File: config.mk
export PLATFORM = ihp-sg13g2
export DESIGN_NAME = mem_arbiter
export DESIGN_NICKNAME = d
export VERILOG_FILES = /design/src/rtl/mem_arb_pkg.sv /design/src/rtl/mem_arbiter.sv
export SDC_FILE = /design/constraint.sdc
export NUM_CORES = 1
export LEC_CHECK = 0
export BUFFER_PORTS_ARGS = -buffer_cell sg13g2_buf_2
export CELL_PAD_IN_SITES_DETAIL_PLACEMENT = 0
export CELL_PAD_IN_SITES_GLOBAL_PLACEMENT = 1
export CORE_MARGIN = 24
export CORE_UTILIZATION = 35
export CTS_BUF_LIST = sg13g2_buf_8
export DETAILED_ROUTE_END_ITERATION = 7
export HOLD_SLACK_MARGIN = 0.15
export PLACE_DENSITY_LB_ADDON = 0.12
export SETUP_SLACK_MARGIN = 0.15
export SLEW_MARGIN = 30
export SYNTH_ARGS = -nofsm -noshare
export SYNTH_HDL_FRONTEND = slang
export SYNTH_SLANG_ARGS = --single-unit
File: constraint.sdc
create_clock -name g_clk -period 2.2 [get_ports g_clk]
set_input_delay 0.11 -clock g_clk [delete_from_list [all_inputs] [get_ports g_clk]]
set_output_delay 0.11 -clock g_clk [all_outputs]
set_load 0.1 [all_outputs]
File: src/rtl/mem_arb_pkg.sv
// Shared definitions for the unified-memory arbiter: state encoding, address-space tags, widths.
package mem_arb_pkg;

  localparam logic [2:0] ST_IDLE = 3'd0;
  localparam logic [2:0] ST_I_LO = 3'd1;
  localparam logic [2:0] ST_I_HI = 3'd2;
  localparam logic [2:0] ST_D_RD = 3'd3;
  localparam logic [2:0] ST_D_WR = 3'd4;

  typedef enum logic [2:0] {
    IDLE = ST_IDLE,
    I_LO = ST_I_LO,
    I_HI = ST_I_HI,
    D_RD = ST_D_RD,
    D_WR = ST_D_WR
  } arb_state_e;

  localparam logic DSPACE = 1'b1;
  localparam logic ISPACE = 1'b0;

  localparam int unsigned AW  = 8;
  localparam int unsigned DW  = 8;
  localparam int unsigned IW  = 16;
  localparam int unsigned MAW = 9;

endpackage

File: src/rtl/mem_arbiter.sv
// Arbitrates one byte-wide memory between a 16-bit instruction fetch port and an 8-bit data port.
// Data wins ties; a starvation counter forces an instruction grant after STARVE_MAX data grants.
module mem_arbiter
  import mem_arb_pkg::*;
#(
  parameter int unsigned MEM_LAT    = 1,
  parameter int unsigned STARVE_MAX = 4
) (
  input  logic           g_clk,
  input  logic           g_clr,
  input  logic           i_req,
  input  logic [AW-1:0]  i_addr,
  output logic           i_odv,
  output logic [IW-1:0]  i_data,
  input  logic           d_req,
  input  logic           d_we,
  input  logic [AW-1:0]  d_addr,
  input  logic [DW-1:0]  d_wdata,
  output logic           d_odv,
  output logic [DW-1:0]  d_rdata,
  output logic           m_cs,
  output logic           m_we,
  output logic [MAW-1:0] m_addr,
  output logic [DW-1:0]  m_wdata,
  input  logic [DW-1:0]  m_rdata,
  output logic           busy
);

  localparam int unsigned CNT_W = (MEM_LAT > 1) ? $clog2(MEM_LAT) : 1;
  localparam int unsigned STV_W = (STARVE_MAX > 0) ? $clog2(STARVE_MAX + 1) : 1;

  arb_state_e       state_q, state_d;
  logic [CNT_W-1:0] cnt_q, cnt_d;
  logic [STV_W-1:0] starve_q, starve_d;
  logic [MAW-1:0]   addr_q, addr_d;
  logic [DW-1:0]    wdata_q, wdata_d;
  logic [DW-1:0]    lo_q, lo_d;
  logic [IW-1:0]    i_data_q, i_data_d;
  logic [DW-1:0]    d_rdata_q, d_rdata_d;
  logic             i_odv_q, i_odv_d;
  logic             d_odv_q, d_odv_d;
  logic             m_cs_q, m_cs_d;
  logic             m_we_q, m_we_d;
  logic [MAW-1:0]   m_addr_q, m_addr_d;
  logic [DW-1:0]    m_wdata_q, m_wdata_d;
  logic             busy_q, busy_d;

  logic beat_last_c;
  logic d_grant_c;
  logic i_grant_c;
  logic i_addr_unused;

  // Instruction space is 128 words; the top address bit has no meaning.
  assign i_addr_unused = i_addr[AW-1];

  assign beat_last_c = (cnt_q == CNT_W'(MEM_LAT - 1));
  assign d_grant_c   = d_req && (!i_req || (starve_q < STV_W'(STARVE_MAX)));
  assign i_grant_c   = i_req && (!d_req || (starve_q == STV_W'(STARVE_MAX)));

  always_comb begin
    state_d   = state_q;
    cnt_d     = cnt_q;
    starve_d  = starve_q;
    addr_d    = addr_q;
    wdata_d   = wdata_q;
    lo_d      = lo_q;
    i_data_d  = i_data_q;
    d_rdata_d = d_rdata_q;
    i_odv_d   = 1'b0;
    d_odv_d   = 1'b0;

    case (state_q)
      IDLE: begin
        cnt_d = '0;
        if (d_grant_c) begin
          state_d = d_we ? D_WR : D_RD;
          addr_d  = {DSPACE, d_addr};
          wdata_d = d_wdata;
          if (i_req) starve_d = starve_q + STV_W'(1);
        end else if (i_grant_c) begin
          state_d  = I_LO;
          addr_d   = {ISPACE, i_addr[AW-2:0], 1'b0};
          starve_d = '0;
        end
      end
      I_LO, I_HI, D_RD, D_WR: begin
        if (!beat_last_c) begin
          cnt_d = cnt_q + CNT_W'(1);
        end else begin
          cnt_d = '0;
          case (state_q)
            I_LO: begin
              lo_d    = m_rdata;
              state_d = I_HI;
            end
            I_HI: begin
              i_data_d = {m_rdata, lo_q};
              i_odv_d  = 1'b1;
              state_d  = IDLE;
            end
            D_RD: begin
              d_rdata_d = m_rdata;
              d_odv_d   = 1'b1;
              state_d   = IDLE;
            end
            default: begin
              d_odv_d = 1'b1;
              state_d = IDLE;
            end
          endcase
        end
      end
      default: state_d = IDLE;
    endcase

    // Memory-side outputs follow the state being entered so they line up with the beat.
    m_cs_d    = (state_d != IDLE);
    m_we_d    = (state_d == D_WR);
    busy_d    = m_cs_d;
    m_wdata_d = m_we_d ? wdata_d : '0;
    if (state_d == I_HI)  m_addr_d = {addr_d[MAW-1:1], 1'b1};
    else if (m_cs_d)      m_addr_d = addr_d;
    else                  m_addr_d = '0;
  end

  always_ff @(posedge g_clk or negedge g_clr) begin
    if (!g_clr) begin
      state_q   <= IDLE;
      cnt_q     <= '0;
      starve_q  <= '0;
      addr_q    <= '0;
      wdata_q   <= '0;
      lo_q      <= '0;
      i_data_q  <= '0;
      d_rdata_q <= '0;
      i_odv_q   <= 1'b0;
      d_odv_q   <= 1'b0;
      m_cs_q    <= 1'b0;
      m_we_q    <= 1'b0;
      m_addr_q  <= '0;
      m_wdata_q <= '0;
      busy_q    <= 1'b0;
    end else begin
      state_q   <= state_d;
      cnt_q     <= cnt_d;
      starve_q  <= starve_d;
      addr_q    <= addr_d;
      wdata_q   <= wdata_d;
      lo_q      <= lo_d;
      i_data_q  <= i_data_d;
      d_rdata_q <= d_rdata_d;
      i_odv_q   <= i_odv_d;
      d_odv_q   <= d_odv_d;
      m_cs_q    <= m_cs_d;
      m_we_q    <= m_we_d;
      m_addr_q  <= m_addr_d;
      m_wdata_q <= m_wdata_d;
      busy_q    <= busy_d;
    end
  end

  assign i_odv   = i_odv_q;
  assign i_data  = i_data_q;
  assign d_odv   = d_odv_q;
  assign d_rdata = d_rdata_q;
  assign m_cs    = m_cs_q;
  assign m_we    = m_we_q;
  assign m_addr  = m_addr_q;
  assign m_wdata = m_wdata_q;
  assign busy    = busy_q;

endmodule

File: ihp-sg13g2_excerpts/config.mk
# From ihp-sg13g2/config.mk (excerpt)
# The design's config.mk overrides what is set with ?=.
export DONT_USE_CELLS += \
sg13g2_lgcp_1 \
sg13g2_sighold \
sg13g2_slgcp_1 \
sg13g2_dfrbp_2
export IO_PLACER_V ?= Metal2
export IO_PLACER_H ?= Metal3
export CORE_MARGIN ?= 17.5
export PLACE_DENSITY ?= 0.65
export MIN_ROUTING_LAYER    ?= Metal2
export MAX_ROUTING_LAYER    ?= Metal5
File: ihp-sg13g2_excerpts/tech.lef
# From ihp-sg13g2/lef/sg13g2_tech.lef (excerpt)
LAYER Metal2
  TYPE ROUTING ;
  DIRECTION VERTICAL ;
  PITCH 0.48 ;
  WIDTH 0.20 ;
END Metal2
LAYER Metal3
  TYPE ROUTING ;
  DIRECTION HORIZONTAL ;
  PITCH 0.42 ;
  WIDTH 0.20 ;
END Metal3
LAYER Metal4
  TYPE ROUTING ;
  DIRECTION VERTICAL ;
  PITCH 0.48 ;
  WIDTH 0.20 ;
END Metal4
LAYER Metal5
  TYPE ROUTING ;
  DIRECTION HORIZONTAL ;
  PITCH 0.42 ;
  WIDTH 0.20 ;
END Metal5
# From ihp-sg13g2/lef/sg13g2_stdcell.lef (excerpt)
SITE CoreSite
  CLASS CORE ;
  SIZE 0.48 BY 3.78 ;
END CoreSite
File: ihp-sg13g2_excerpts/setRC.tcl
# From ihp-sg13g2/setRC.tcl (excerpt)
# Resistance in kohm and capacitance in pF, per um of wire. Final timing uses extracted values instead.
set_layer_rc -layer Metal2 -resistance 2.53519E-03 -capacitance 1.69121E-04
set_layer_rc -layer Metal3 -resistance 1.54329E-03 -capacitance 1.82832E-04
set_layer_rc -layer Metal4 -resistance 6.31424E-04 -capacitance 1.66454E-04
set_layer_rc -layer Metal5 -resistance 6.84051E-04 -capacitance 8.57431E-05
set_wire_rc -signal -resistance 2.07259E-03 -capacitance 1.73072E-04
set_wire_rc -clock -resistance 2.48603E-03 -capacitance 1.44812E-04
File: ihp-sg13g2_excerpts/cells.lib
/* An excerpt, not the whole library; the values are those that the flow read. It holds, for a
   selection of cell families, the type with the most total area after synthesis of the first run.
   Some cells of the worst setup path after synthesis of the first run are included. Delay tables
   are given for some arcs of that path, cut to the rows and columns near its slews and loads. Of an
   arc's conditions, only those that set its delay on the path are kept. Everything else is left
   out. */
/* ihp-sg13g2/lib/sg13g2_stdcell_typ_1p20V_25C.lib */
library (sg13g2_stdcell_typ_1p20V_25C) {
  delay_model : table_lookup;
  capacitive_load_unit (1,pf);
  leakage_power_unit : "1pW";
  time_unit : "1ns";
  voltage_unit : "1V";
  nom_temperature : 25;
  nom_voltage : 1.2;
  operating_conditions (sg13g2_stdcell_typ_1p20V_25C) {
    process : 1;
    temperature : 25;
    voltage : 1.2;
  }
  lu_table_template (TIMING_DELAY_7x7ds1) {
    variable_1 : input_net_transition;
    variable_2 : total_output_net_capacitance;
  }
  cell (sg13g2_a221oi_1) {
    area : 14.5152;
    cell_leakage_power : 157.856;
    pin (Y) {
      direction : "output";
      function : "!((A1*A2)+(B1*B2)+C1)";
    }
    pin (A1) {
      direction : "input";
      capacitance : 0.00296655;
    }
    pin (A2) {
      direction : "input";
      capacitance : 0.00300247;
    }
    pin (B1) {
      direction : "input";
      capacitance : 0.00292453;
    }
    pin (B2) {
      direction : "input";
      capacitance : 0.00302059;
    }
    pin (C1) {
      direction : "input";
      capacitance : 0.0028559;
    }
  }
  cell (sg13g2_buf_1) {
    area : 7.2576;
    pin (X) {
      direction : "output";
      function : "A";
      timing () {
        related_pin : "A";
        timing_sense : positive_unate;
        timing_type : combinational;
        cell_rise (TIMING_DELAY_7x7ds1) {
          index_1 ("0.0186, 0.0966, 0.174");
          index_2 ("0.0234, 0.039, 0.0648");
          values ( \
            "0.115315, 0.158891, 0.230819", \
            "0.149228, 0.192875, 0.26469", \
            "0.170779, 0.214343, 0.286279" \
          );
        }
      }
    }
    pin (A) {
      direction : "input";
      capacitance : 0.00226339;
    }
  }
  cell (sg13g2_dfrbpq_1) {
    area : 48.9888;
    cell_leakage_power : 510.516;
    pin (Q) {
      direction : "output";
      function : "IQ";
      timing () {
        related_pin : "CLK";
        timing_sense : non_unate;
        timing_type : rising_edge;
        cell_rise (TIMING_DELAY_7x7ds1) {
          index_1 ("0.0186, 0.0966");
          index_2 ("0.0648, 0.108, 0.18, 0.3");
          values ( \
            "0.336742, 0.456284, 0.655461, 0.98727", \
            "0.374646, 0.494267, 0.693571, 1.02603" \
          );
        }
      }
    }
    pin (CLK) {
      direction : "input";
      capacitance : 0.00276968;
    }
    pin (D) {
      direction : "input";
      capacitance : 0.00141962;
    }
    pin (RESET_B) {
      direction : "input";
      capacitance : 0.00508666;
    }
    ff (IQ,IQN) {
      clear : "RESET_B'";
      clocked_on : "CLK";
      next_state : "D";
    }
  }
  cell (sg13g2_mux2_1) {
    area : 18.144;
    cell_leakage_power : 246.339;
    pin (X) {
      direction : "output";
      function : "(!S*A0)+(S*A1)";
      timing () {
        related_pin : "S";
        timing_sense : negative_unate;
        timing_type : combinational;
        when : "(A0 * !A1)";
        cell_fall (TIMING_DELAY_7x7ds1) {
          index_1 ("0.0966, 0.174, 0.3294");
          index_2 ("0.001, 0.0234");
          values ( \
            "0.171992, 0.237997", \
            "0.193266, 0.259153", \
            "0.223782, 0.289763" \
          );
        }
      }
    }
    pin (A0) {
      direction : "input";
      capacitance : 0.00278055;
    }
    pin (A1) {
      direction : "input";
      capacitance : 0.00288461;
    }
    pin (S) {
      direction : "input";
      capacitance : 0.00505031;
    }
  }
  cell (sg13g2_nand2_1) {
    area : 7.2576;
    pin (Y) {
      direction : "output";
      function : "!(A*B)";
      timing () {
        related_pin : "B";
        timing_sense : negative_unate;
        timing_type : combinational;
        cell_rise (TIMING_DELAY_7x7ds1) {
          index_1 ("0.0186, 0.0966");
          index_2 ("0.001, 0.0234, 0.039");
          values ( \
            "0.0264791, 0.090237, 0.133536", \
            "0.0522366, 0.133473, 0.178013" \
          );
        }
      }
    }
    pin (A) {
      direction : "input";
      capacitance : 0.00288593;
    }
    pin (B) {
      direction : "input";
      capacitance : 0.00297812;
    }
  }
  cell (sg13g2_nor2_1) {
    area : 7.2576;
    pin (Y) {
      direction : "output";
      function : "!(A+B)";
      timing () {
        related_pin : "A";
        timing_sense : negative_unate;
        timing_type : combinational;
        cell_fall (TIMING_DELAY_7x7ds1) {
          index_1 ("0.3294, 0.6408");
          index_2 ("0.001, 0.0234, 0.039");
          values ( \
            "0.0866908, 0.21205, 0.267323", \
            "0.113926, 0.290583, 0.365769" \
          );
        }
      }
    }
    pin (A) {
      direction : "input";
      capacitance : 0.00304068;
    }
    pin (B) {
      direction : "input";
      capacitance : 0.00291906;
    }
  }
}
# --- Word level (Yosys, flattened, before mapping) ---
# Index checks and enable logic that the tools add are counted.
word_totals:
  reg_bits: 77
op_classes:
  addsub: 2
  magnitude_cmp: 1
  eq_ne: 8
  mux: 25
  bitwise: 1
  reduce_logical: 16
ops:
  columns: ["cell", "n"]
  rows:
  - ["two-way mux 9 bit", 5]
  - ["two-way mux 8 bit", 3]
  - ["two-way mux 3 bit", 7]
  - ["AND reduction 3 bit", 4]
  - ["== test 3 x 2 -> 1 bit (second input constant)", 3]
  - ["== test 3 bit (second input constant)", 3]
  - ["two-way mux 1 bit", 7]
  - ["case mux 3 bit (2 select lines)", 1]
  - ["nonzero test 2 bit", 2]
  - ["OR reduction 4 bit", 1]
  - ["adder 3 x 1 -> 3 bit (second input constant)", 1]
  - ["== test 3 x 1 -> 1 bit (second input constant)", 1]
  - ["zero test 3 bit", 1]
  - ["< comparator 3 bit (second input constant)", 1]
  - ["nonzero test 3 bit", 1]
  - ["logical AND 1 bit", 2]
  - ["zero test 1 bit", 2]
  - ["logical OR 1 bit", 2]
  - ["two-way mux 2 bit", 1]
  - ["inequality test 2 bit (second input constant)", 1]
  - ["case mux 1 bit (2 select lines)", 1]
  - ["OR reduction 2 bit", 1]
  - ["adder 1 bit (second input constant)", 1]
  - ["inverter 1 bit", 1]

# --- Logic depth before layout (Yosys ltp) ---
# Gate-level depths: netlist of the first run.
logic_depth:
  word_depth: 9
  depth_mapped: 6

# --- Least setup slack after synthesis of the first run ---
# No wires, ideal clock.
synth_path:
  path_type: "reg2reg"
  from: "register m_we (netlist name)"
  to: "register lo_q[2]"
  setup_ps: 122
  arrival_ps: 1081
  t_required_ps: 2078
  setup_slack_ps: 997
  path_stages_with_launch: 5
  path_cell_list: "dfrbpq_1 -> nor2_1 -> nand2_1 -> buf_1 -> mux2_1"
synth_lines:
  columns: ["element", "line_no", "rtl"]
  rows:
  - ["end signal, assigned", "mem_arbiter.sv:149", "lo_q <= lo_d;"]
  - ["end, declared", "mem_arbiter.sv:37", "logic [DW-1:0] lo_q, lo_d;"]

# --- Final worst setup path of the first run ---
layout_path:
  from: "input d_req"
  to: "register m_addr_q[7], in the netlist m_addr[7]"
layout_via:
  elab_chain_len: 9
  elab_cells_between_ends: 14
  classes_between: "eq/ne: 1; mux: 8; reduce/logical: 5"
layout_lines:
  columns: ["element", "line_no", "rtl"]
  rows:
  - ["start, declared", "mem_arbiter.sv:15", "input logic d_req,"]
  - ["zero test 1 bit", "mem_arbiter.sv:58", "assign i_grant_c = i_req && (!d_req || (starve_q == STV_W'(STARVE_MAX)));"]
  - ["logical OR 1 bit", "mem_arbiter.sv:58", null]
  - ["logical AND 1 bit", "mem_arbiter.sv:58", null]
  - ["two-way mux 3 bit", "mem_arbiter.sv:80", "end else if (i_grant_c) begin"]
  - ["two-way mux 3 bit", "mem_arbiter.sv:75", "if (d_grant_c) begin"]
  - ["case mux 3 bit (2 select lines)", "mem_arbiter.sv:72", "case (state_q)"]
  - ["nonzero test 3 bit", "mem_arbiter.sv:117", "m_cs_d = (state_d != IDLE);"]
  - ["two-way mux 9 bit", "mem_arbiter.sv:122", "else if (m_cs_d) m_addr_d = addr_d;"]
  - ["two-way mux 9 bit (*)", "mem_arbiter.sv:121", "if (state_d == I_HI) m_addr_d = {addr_d[MAW-1:1], 1'b1};"]
  - ["net m_addr_d[7]", "mem_arbiter.sv:44", "logic [MAW-1:0] m_addr_q, m_addr_d;"]
  - ["end signal, assigned", "mem_arbiter.sv:156", "m_addr_q <= m_addr_d;"]
  - ["end, declared", "mem_arbiter.sv:44", null]
# Mark *: on every way through the listed nets, which the timed path passes. The rest lies on a longest branch.
# A chain may end at the register's enable or synchronous reset.

# --- Cells and area after synthesis of the first run, for the excerpt's cell types ---
synth_cell_usage:
  columns: ["lib_cell", "n", "area_um2"]
  rows:
  - ["dfrbpq_1", 66, 3233.3]
  - ["mux2_1", 32, 580.6]
  - ["a221oi_1", 14, 203.2]
  - ["nand2_1", 15, 108.9]
  - ["nor2_1", 11, 79.8]
  - ["buf_1", 4, 29.0]
  - ["types not in the excerpt (16)", 62, 555.2]
  - ["all cells", 204, 4790.0]

# --- Slew, load and delay along the worst setup path after synthesis of the first run ---
# No wires, ideal clock.
synth_path_start:
  path_type: "reg2reg"
  launch_clock_arrival_ns: 0.0000
synth_arcs:
  columns: ["lib_cell", "arc", "edge_in_out", "in_slew_ns", "fanout", "output_load_pF", "cell_delay_ns", "t_out_ns"]
  rows:
  - ["dfrbpq_1", "CLK->Q", "rise->rise", 0.0000, 5, 0.1146, 0.4656, 0.4656]
  - ["nor2_1", "A->Y", "rise->fall", 0.4689, 2, 0.0053, 0.1277, 0.5932]
  - ["nand2_1", "B->Y", "fall->rise", 0.0963, 3, 0.0125, 0.0938, 0.6870]
  - ["buf_1", "A->X", "rise->rise", 0.0758, 10, 0.0438, 0.1972, 0.8842]
  - ["mux2_1", "S->X", "rise->fall", 0.1861, 1, 0.0014, 0.1969, 1.0811]
synth_capture:
  arrival_ns: 1.0811
  t_required_ns: 2.0783
  setup_slack_ns: 0.9972

==> metrics.txt, run 1 <==
status finished with violations; failing checks max-fanout violations; Relative slew margins 0.874; worst skew pair latency 0.22 ns; routed length on Metal2 5630 um; pin count of the biggest net entering global routing 17; Max Fclk between 500 and 600 MHz; # nets final between 300 and 400; final setup TNS 0 ns; drt wl/cell between 20 and 30 um; vias in the first global route 2086; die area 0.0272 sq mm; Metal4 routed wirelength around 55 um; share of layout cells above drive strength 1 0.278; Data arrival, critical path approximately 1.8 ns; Hold-fix buffers, CTS slightly above 40; Worst Setup Path Type primary input to register; final hold violation count 0; Cells after DPL ~300; Tapcells 0; Worst setup SP type primary input; Netlist cell types 22; Post-Syn Nets roughly 240; CTS Buf Count 17; final setup vio count 0; chip height about 160 um; diode count 0; H-tree depth 4; Pre-Repair DR Iteration Count 4; min Tclk post-route between 1.5 and 2 ns; # IOs slightly above 80; Core Footprint approximately 0.013 sq mm; Yosys reg bits 66; TritonCTS Sinks 66; Starting Density 0.362; first-pass GRT wire length about 15000 um; Max Cap Viol 0; Root Driver buf_8; Slew Limit Fails 0; Initial DRC Count 129; Ys Warns 1; via count 1924; Final Cycle Share 0.768; antenna violations before repair 0; Avg Inst Size Synth approximately 23 sq um; final WL 9720 um; Worst VDD drop a little over 0.006 V; Final WS setup about 0.5 ns; Pleak around 460 nW; Fill cells about 740; endpoint class of the critical path register; GPL Wtd Cong slightly below 0.5; TritonCTS clock tree done; DP HPWL a little over 7000 um; clock skew 0.00399 ns; Worst-Margin Slew approximately 0.32 ns; chip width 165 um; wire length on Metal3 roughly 4000 um; global route overflow 0; Via density 5.24; Cell Area, Synth ~0.0048 sq mm; Clock Pin Slew Worst Setup and Hold Paths 0.03 ns; post_cts resized 0; GRT Total Usage 0.0509; DRC 0; sequential area share after synthesis 0.675; Crit Path Max Fanout 8; RSZ-0062 raised after global routing false; port bufs a little over 80; fin cells 367; Layout area overhead 39.9%; Max Buffers Root-to-Sink 2; Post-CTS Setup Bufs 0; Post-Syn Instances about 200; Post-DRT Antenna Nets 0; worst min-delay path class primary input to register; required time worst endpoint approximately 2.3 ns; Top FF cell, synth dfrbpq_1; max-fanout violation count 1; PD cells 849 mW/mm^2; post-place setup slack about 0.9 ns; num rows 30; Power, Total 5.69 mW
-- per-stage QoR --
step | cell area (sq um) | hold WS (ns) | util
after detailed placement | 5550 | 0.261 | 0.420
after global routing | 6700 | 0.190 | 0.507
after CTS | 6700 | 0.168 | 0.507
after floorplan | 4790 | 0.192 | -
final | 6700 | 0.183 | 0.507
after global placement | 5550 | 0.262 | 0.420
-- state kept, by name, indices dropped and copies added (netlist names) --
signal,flops
starve_q,3
state_q,2
i_odv,1
d_rdata,8
m_wdata,8
i_data,16
m_we,1
m_addr,9
lo_q,8
busy,1
d_odv,1
addr_q,8
-- synth_stat cells (2+ instances only) --
library cell | instances | area [sq um]
and2_1 | 13 | 118
buf_1 | 4 | 29.0
o21ai_1 | 11 | 99.8
inv_1 | 17 | 92.5
nor2b_1 | 3 | 27.2
nand2b_1 | 2 | 18.1
buf_2 | 3 | 27.2
buf_4 | 3 | 43.5
nand2_1 | 15 | 109
dfrbpq_1 | 66 | 3230
a221oi_1 | 14 | 203
mux2_1 | 32 | 581
nor2_1 | 11 | 79.8
nand3_1 | 2 | 18.1
-- where the power goes --
part           internal (mW)  total [mW]  switching [mW]
sequential              2.35        2.51           0.162
clock                  0.580       0.921           0.341
combinational          0.670        2.26            1.59
-- cell families after synthesis --
| family | count (synthesis) | synth area share |
|---|---|---|
| flip-flops | 66 | 0.675 |
| AO/OA/AOI/OAI | 28 | 0.0708 |
| AND/OR/NAND/NOR | 50 | 0.0879 |
| buffers and inverters | 28 | 0.0451 |
| multiplexers | 32 | 0.121 |
-- worst max-delay path, stage by stage --
cell,delay [ns]
dlygate4sd3_1,0.34
buf_2,0.09
buf_1,0.14
o21ai_1,0.09
a21o_1,0.13
buf_1,0.14
buf_1,0.18
a221oi_1,0.16
dlygate4sd3_1,0.41
-- cell usage in the layout, fill, tap and decap left out, types with 2 or more instances in the layout --
master and instances:
dlygate4sd3_1 41, mux2_1 32, nand3_1 2, inv_1 31
nor2_1 11, and2_1 13, dfrbpq_1 66, buf_1 21
a221oi_1 14, buf_8 17, o21ai_1 11, nor2b_1 3
nand2_1 15, nand2b_1 2, buf_2 81
-- cell type report --
class	instances	area (sq um)	share of cell area
timing repair buffer	143	1560	0.232
multi-input combinational	110	1340	0.200
inverter	17	92.5	0.0138
clock inverter	14	76.2	0.0114
sequential	66	3230	0.483
clock buffer	17	401	0.0598
-- per-layer routing --
| layer | global-route usage | share of wire |
|---|---|---|
| Metal3 | 0.0758 | 0.41 |
| Metal5 | 0 | 0 |
| Metal4 | 0 | 0.0057 |
| Metal2 | 0.134 | 0.58 |
-- path summary, 6_finish.rpt --
| path | from | endpoint | slack (ns) | depth (start not counted) |
|---|---|---|---|---|
| worst min register to register | addr_q[4]$_DFF_PN0_ | addr_q[4]$_DFF_PN0_ | 0.31 | 2 |
| max in group asynchronous | g_clr | i_data[2]$_DFFE_PN0P_ | 1.01 | 5 |
| worst min-delay path | i_req | starve_q[2]$_DFFE_PN0P_ | 0.18 | 4 |
| min in group asynchronous | g_clr | starve_q[2]$_DFFE_PN0P_ | 0.45 | 2 |
| worst max register to register | m_we$_DFF_PN0_ | m_addr[7]$_DFF_PN0_ | 0.59 | 7 |
| worst max-delay path | d_req | m_addr[7]$_DFF_PN0_ | 0.51 | 9 |
(Power assumes the default switching activity.)
==> run 2: changes to the inputs <==
Settings changed: ABC_AREA from default to 1.
Clock period 2.2 ns to 1.76 ns, I/O delays scaled along.
==> run 2 against run 1 <==
Against the previous run:
- the flow still finishes with violations (max-fanout violations)
- cell area decreased by 2.2%
- critical path depth decreased by 1
- combinational power increased by 18%
- largest cell class unchanged
- total power increased by 21%
- register-to-register slack improved by 0.06 ns
- synthesized cell count increased by 26%
- non-clock buffer count decreased by 19
- sequential share of layout area increased by 1.1 points
- final cell count increased by 10%
- synthesized area increased by 2.5%
- sequential power increased by 22%
==> metrics.txt, run 2 <==
status finished with violations; failing checks max-fanout violations; clock skew approximately 0.0023 ns; antenna violations before repair 0; drt wl/cell about 24 um; chip width roughly 170 um; Worst Setup Path Type register to register; Starting Density 0.367; area post-placement about 0.0057 sq mm; Pre-Repair DR Iteration Count 3; Crit Path Max Fanout 7; area share of the largest cell type after synthesis 0.659; most frequent cells in the layout buf_2 (81), dfrbpq_1 (66), inv_1 (45); Pleak around 460 nW; Hold Startpoint d_addr[6]; sequential area share after synthesis 0.659; post-synthesis mux area share 0.0296; Post-DRT Antenna Nets 0; DRC 0; Top FF cell, synth dfrbpq_1; Yosys reg bits between 60 and 70; TritonCTS Sinks 66; combinational share of power 0.387; Data arrival, critical path roughly 1.2 ns; port bufs 81; top-count cell post-synth dfrbpq_1; worst skew pair latency approximately 0.22 ns; Core Footprint 0.0134 sq mm; diode count 0; Psw roughly 2.6 mW; num rows 30; Power, Total ~6.9 mW; complex-gate fraction of the synthesized area 0.0566; required time worst endpoint ~1.9 ns; # IOs between 80 and 90; via count 2038; H-tree depth 4; chip height ~170 um; commonest non-fill, non-tap cell in the layout buf_2; CTS Buf Count 17; Post-Syn Instances approximately 260; DP HPWL 7580 um; reg2reg start starve_q[2]$_DFFE_PN0P_; share of layout cells above drive strength 1 0.306; Max Fclk ~900 MHz; Layout area overhead 33.5%; area leader, netlist dfrbpq_1; clock power share 0.168; worst min-delay path class primary input to register; Relative slew margins 0.878; first-pass GRT wire length 15400 um; Pint between 4 and 5 mW; Max Cap Viol 0; Synth area leaders dfrbpq_1 (66%), nand2_1 (5.9%), o21ai_1 (4.8%); main combinational cell family by area after synthesis simple AND/OR/NAND/NOR gates; # nets final 430; global route overflow 0; PD cells about 1100 mW/mm^2; final setup vio count 0; vias in the first global route 2241; Slew Limit Fails 0; RSZ-0062 raised after global routing false; GRT Total Usage 0.0506; GPL Wtd Cong 0.526; Worst setup SP type register; Tapcells 0; XOR/XNOR Fraction of Synth Area 0; Initial DRC Count between 100 and 150; min Tclk post-route roughly 1.1 ns; Worst-Margin Slew between 0.3 and 0.4 ns; Cell Area, Synth ~0.005 sq mm; final setup TNS 0 ns; Root Driver buf_8; Netlist cell types 21; endpoint class of the critical path register; max-fanout violation count 1; Worst Setup SP starve_q[2]$_DFFE_PN0P_; simple-gate area share of the yosys netlist 0.203; final hold violation count 0; FF-to-FF setup slack 0.65 ns; Max Buffers Root-to-Sink 2; pin count of the biggest net entering global routing 17; Reg power frac 0.445; Worst VDD drop approximately 0.012 V; Post-Syn Nets 294; final WL 9790 um; Clock Pin Slew Worst Setup and Hold Paths roughly 0.030 ns; Post-synth top cells dfrbpq_1 (66), nand2_1 (40), inv_1 (31); Design Area, Final 0.00655 sq mm; Ys Warns 1; TritonCTS clock tree done; Avg Inst Size Synth 19.1 sq um; sw frac 0.379; max FFs per register 16; Via density 5.03; Final Cycle Share 0.633; die area ~0.028 sq mm
## run 2: final cells by class
type / instances / area [sq um]
multi-input cells: 151 / 1420
repair buffers: 124 / 1240
clock buffers: 17 / 401
fillers: 810 / 6840
clock inverters: 14 / 76.2
inverters: 33 / 187
flip-flops and latches: 66 / 3230
## run 2: cell families (layout without fill, tap and decap cells)
kind of cell,Yosys count,after routing
buffers and inverters,40,188
AO/OA/AOI/OAI,30,30
flip-flops,66,66
multiplexers,8,8
AND/OR/NAND/NOR,113,113
## run 2: worst paths after layout
check / end / depth (start not counted)
min in group asynchronous: m_addr[6]$_DFF_PN0_ / 2
hold / removal: m_addr[6]$_DFF_PN0_ / 5
setup / recovery: m_addr[1]$_DFF_PN0_ / 8
setup reg to reg: m_addr[1]$_DFF_PN0_ / 8
max in group asynchronous: i_data[4]$_DFFE_PN0P_ / 4
hold reg to reg: d_rdata[5]$_DFFE_PN0P_ / 2
## run 2: power groups by stage
stage	clock, mW	sequential [mW]	combinational [mW]
final	1.16	3.07	2.67
after floorplan	0	4.42	0.770
after global placement	0	3.09	2.67
after global routing	1.26	3.13	2.86
after detailed placement	0	3.09	2.68
after CTS	1.19	3.08	2.72
## run 2: critical path, stage by stage, from the launching register on
cell and delay (ns):
dfrbpq_1 0.22, nand2_1 0.07, nand2_2 0.09, nor2_2 0.16, buf_1 0.19, nand2b_1 0.09, nor2b_1 0.08, nand2_1 0.06
nor2b_1 0.04
## run 2: metal layers
| metal | up-vias | routed length, um | track usage |
|---|---|---|---|
| Metal3 | 6 | 4410 | 0.0819 |
| Metal5 | - | 0 | 0 |
| Metal2 | 888 | 5360 | 0.125 |
| Metal1 | 1144 | - | - |
| Metal4 | 0 | 22 | 0 |
## run 2: repair_timing
item,CTS,global route
resized for setup,0,0
hold buffers,21,0
hold endpoints to repair,41,0
setup buffers,0,0
## run 2: per-stage QoR
stage / util / worst slack [ns] / hold WS, ns / std cells
floorplan: - / 0.544 / 0.160 / 257
global placement: 0.428 / 0.668 / 0.242 / 353
detailed placement: 0.428 / 0.631 / 0.243 / 353
CTS: 0.489 / 0.614 / 0.150 / 405
global route: 0.489 / 0.521 / 0.151 / 405
finish: 0.489 / 0.646 / 0.164 / 405
==> run 3: changes to the inputs <==
Clock period 1.76 ns to 1 ns, I/O delays scaled along.
==> run 3 against run 2 <==
Against the previous run:
- clock power is 77% higher
- total power increased by 92%
- combinational power is 120% higher
- via count up 6.3%
- the flow still finishes with violations (max-fanout violations)
==> metrics.txt, run 3 (synthesized netlist as in run 2, its figures left out) <==
drt wl/cell around 23 um; Cells after DPL about 370; failing checks max-fanout violations; chip height between 150 and 200 um; Tapcells 0; Core Footprint 0.0134 sq mm; wire length on Metal3 4410 um; global route overflow 0; Relative slew margins 0.909; Layout area overhead 54.8%; RR Endpoint lo_q[6]$_DFFE_PN0P_; slowest stage cell on the critical path dfrbpq_2; Pre-Repair DR Iteration Count 4; endpoint class of the critical path register; Via density ~4.8; Data arrival, critical path between 1 and 1.5 ns; chip width about 170 um; GPL Wtd Cong 0.510; Slowest Stage Delay on Critical Path about 0.18 ns; crit-path cells buf_1, buf_2, nor2_2, nand2_2, buf_8, buf_16, o21ai_1; DP HPWL between 7000 and 8000 um; Final Cycle Share 0.931; Worst-Margin Slew approximately 0.23 ns; first-pass GRT wire length between 15000 and 20000 um; routed length on Metal2 roughly 5800 um; final setup vio count 0; TritonCTS clock tree done; max-fanout violation count 1; Worst VDD drop 0.0171 V; Clock Pin Slew Worst Setup and Hold Paths roughly 0.030 ns; antenna violations before repair 0; port bufs between 80 and 90; TritonCTS Sinks 66; share of layout cells above drive strength 1 0.395; Slew Limit Fails 0; Pleak ~430 nW; clock skew around 0.009 ns; final hold violation count 0; Root Driver buf_8; max FFs per register 16; # nets final 473; min Tclk post-route 0.931 ns; Worst Hold Depth 4; GRT Total Usage 0.0505; via count roughly 2200; worst min-delay path class primary input to register; Metal4 routed wirelength between 20 and 25 um; Worst Setup Path Type register to register; H-tree depth 4; FF-to-FF setup slack 0.07 ns; vias in the first global route roughly 2300; Initial DRC Count between 90 and 100; required time worst endpoint approximately 1.1 ns; final WL about 10000 um; reg2reg start m_we$_DFF_PN0_; PD cells roughly 1700 mW/mm^2; WHS around 0.18 ns; Crit Path Max Fanout 6; # IOs 83; final setup TNS 0 ns; Power, Total roughly 13 mW; Worst Setup SP m_we$_DFF_PN0_; most frequent cells in the layout buf_2 (90), dfrbpq_1 (63), inv_1 (42); CTS Buf Count 17; Max Buffers Root-to-Sink 2; RSZ-0062 raised after global routing true; Max Fclk between 1000 and 1500 MHz; multi-input logic area 0.00148 sq mm; Hold Startpoint d_req; Max Cap Viol 0; Starting Density 0.367; commonest non-fill, non-tap cell in the layout buf_2; sequential cell area 0.00324 sq mm; Worst setup SP type register; worst reg2reg path depth 7; status finished with violations; Post-DRT Antenna Nets 0; worst skew pair latency about 0.23 ns; Fill cells around 720; pin count of the biggest net entering global routing 17; die area approximately 0.028 sq mm; num rows 30; Hold Path Sink starve_q[0]$_DFFE_PN0P_; DRC 0; fin cells roughly 450; diode count 0
[run 3: changes by cell type in the layout (fill, tap and decap cells not counted), moves of 7 or more]
cell           delta
buf_2             +9
dlygate4sd3_1    +13
nand2_2           +8
buf_8            +16
buf_16            +7
nand2_1           -8
[run 3: power by group]
| group | total [mW] | internal, mW | switching, mW |
|---|---|---|---|
| Sequential | 5.42 | 5.12 | 0.291 |
| Clock | 2.05 | 1.28 | 0.773 |
| Combinational | 5.77 | 2.01 | 3.76 |
[run 3: per-layer routing]
metal   vias to the layer above  part of all wire  track usage
Metal3                        4              0.43       0.0798
Metal4                        0            0.0023            0
Metal1                     1235                 -            -
Metal2                      928              0.57        0.127
Metal5                        -                 0            0
[run 3: worst max path at each step]
| stage | slack, ns | to |
|---|---|---|
| 3_3_place_gp | 0.05 | starve_q[2]$_DFFE_PN0P_ |
| 5_1_grt | -0.02 | lo_q[6]$_DFFE_PN0P_ |
| 6_report | 0.07 | lo_q[6]$_DFFE_PN0P_ |
| 3_5_place_dp | 0.05 | m_addr[8]$_DFF_PN0_ |
| 2_1_floorplan | -0.08 | m_addr[2]$_DFF_PN0_ |
| 4_1_cts | 0.06 | m_addr[5]$_DFF_PN0_ |
[run 3: critical path, delay by kind of cell, from the launching register on]
kind | cells | cell delay, ns
buffers and inverters | 4 | 0.34
AO/OA/AOI/OAI | 1 | 0.09
AND/OR/NAND/NOR | 2 | 0.20
flip-flops | 1 | 0.18
[run 3: final cells by class]
| type | count | share of cell area |
|---|---|---|
| clock buffer | 17 | 0.0528 |
| clock inverter | 14 | 0.0100 |
| inverter | 33 | 0.0258 |
| multi-input combinational | 151 | 0.194 |
| sequential | 66 | 0.426 |
| timing repair buffer | 167 | 0.291 |
[run 3: timing repair]
action,CTS,global route
setup endpoints to repair,50,64
gates resized for setup,26,43
hold endpoints to repair,53,0
hold buffers,34,0
setup buffers,12,6
pin swaps,5,11
[run 3: per-stage QoR]
step           worst slack (ns)   util  area, sq um
3_5_place_dp             0.0459  0.441         5900
5_1_grt                 -0.0157  0.567         7600
2_1_floorplan           -0.0772      -         4950
4_1_cts                  0.0633  0.539         7210
6_report                 0.0689  0.567         7600
3_3_place_gp             0.0531  0.441         5900
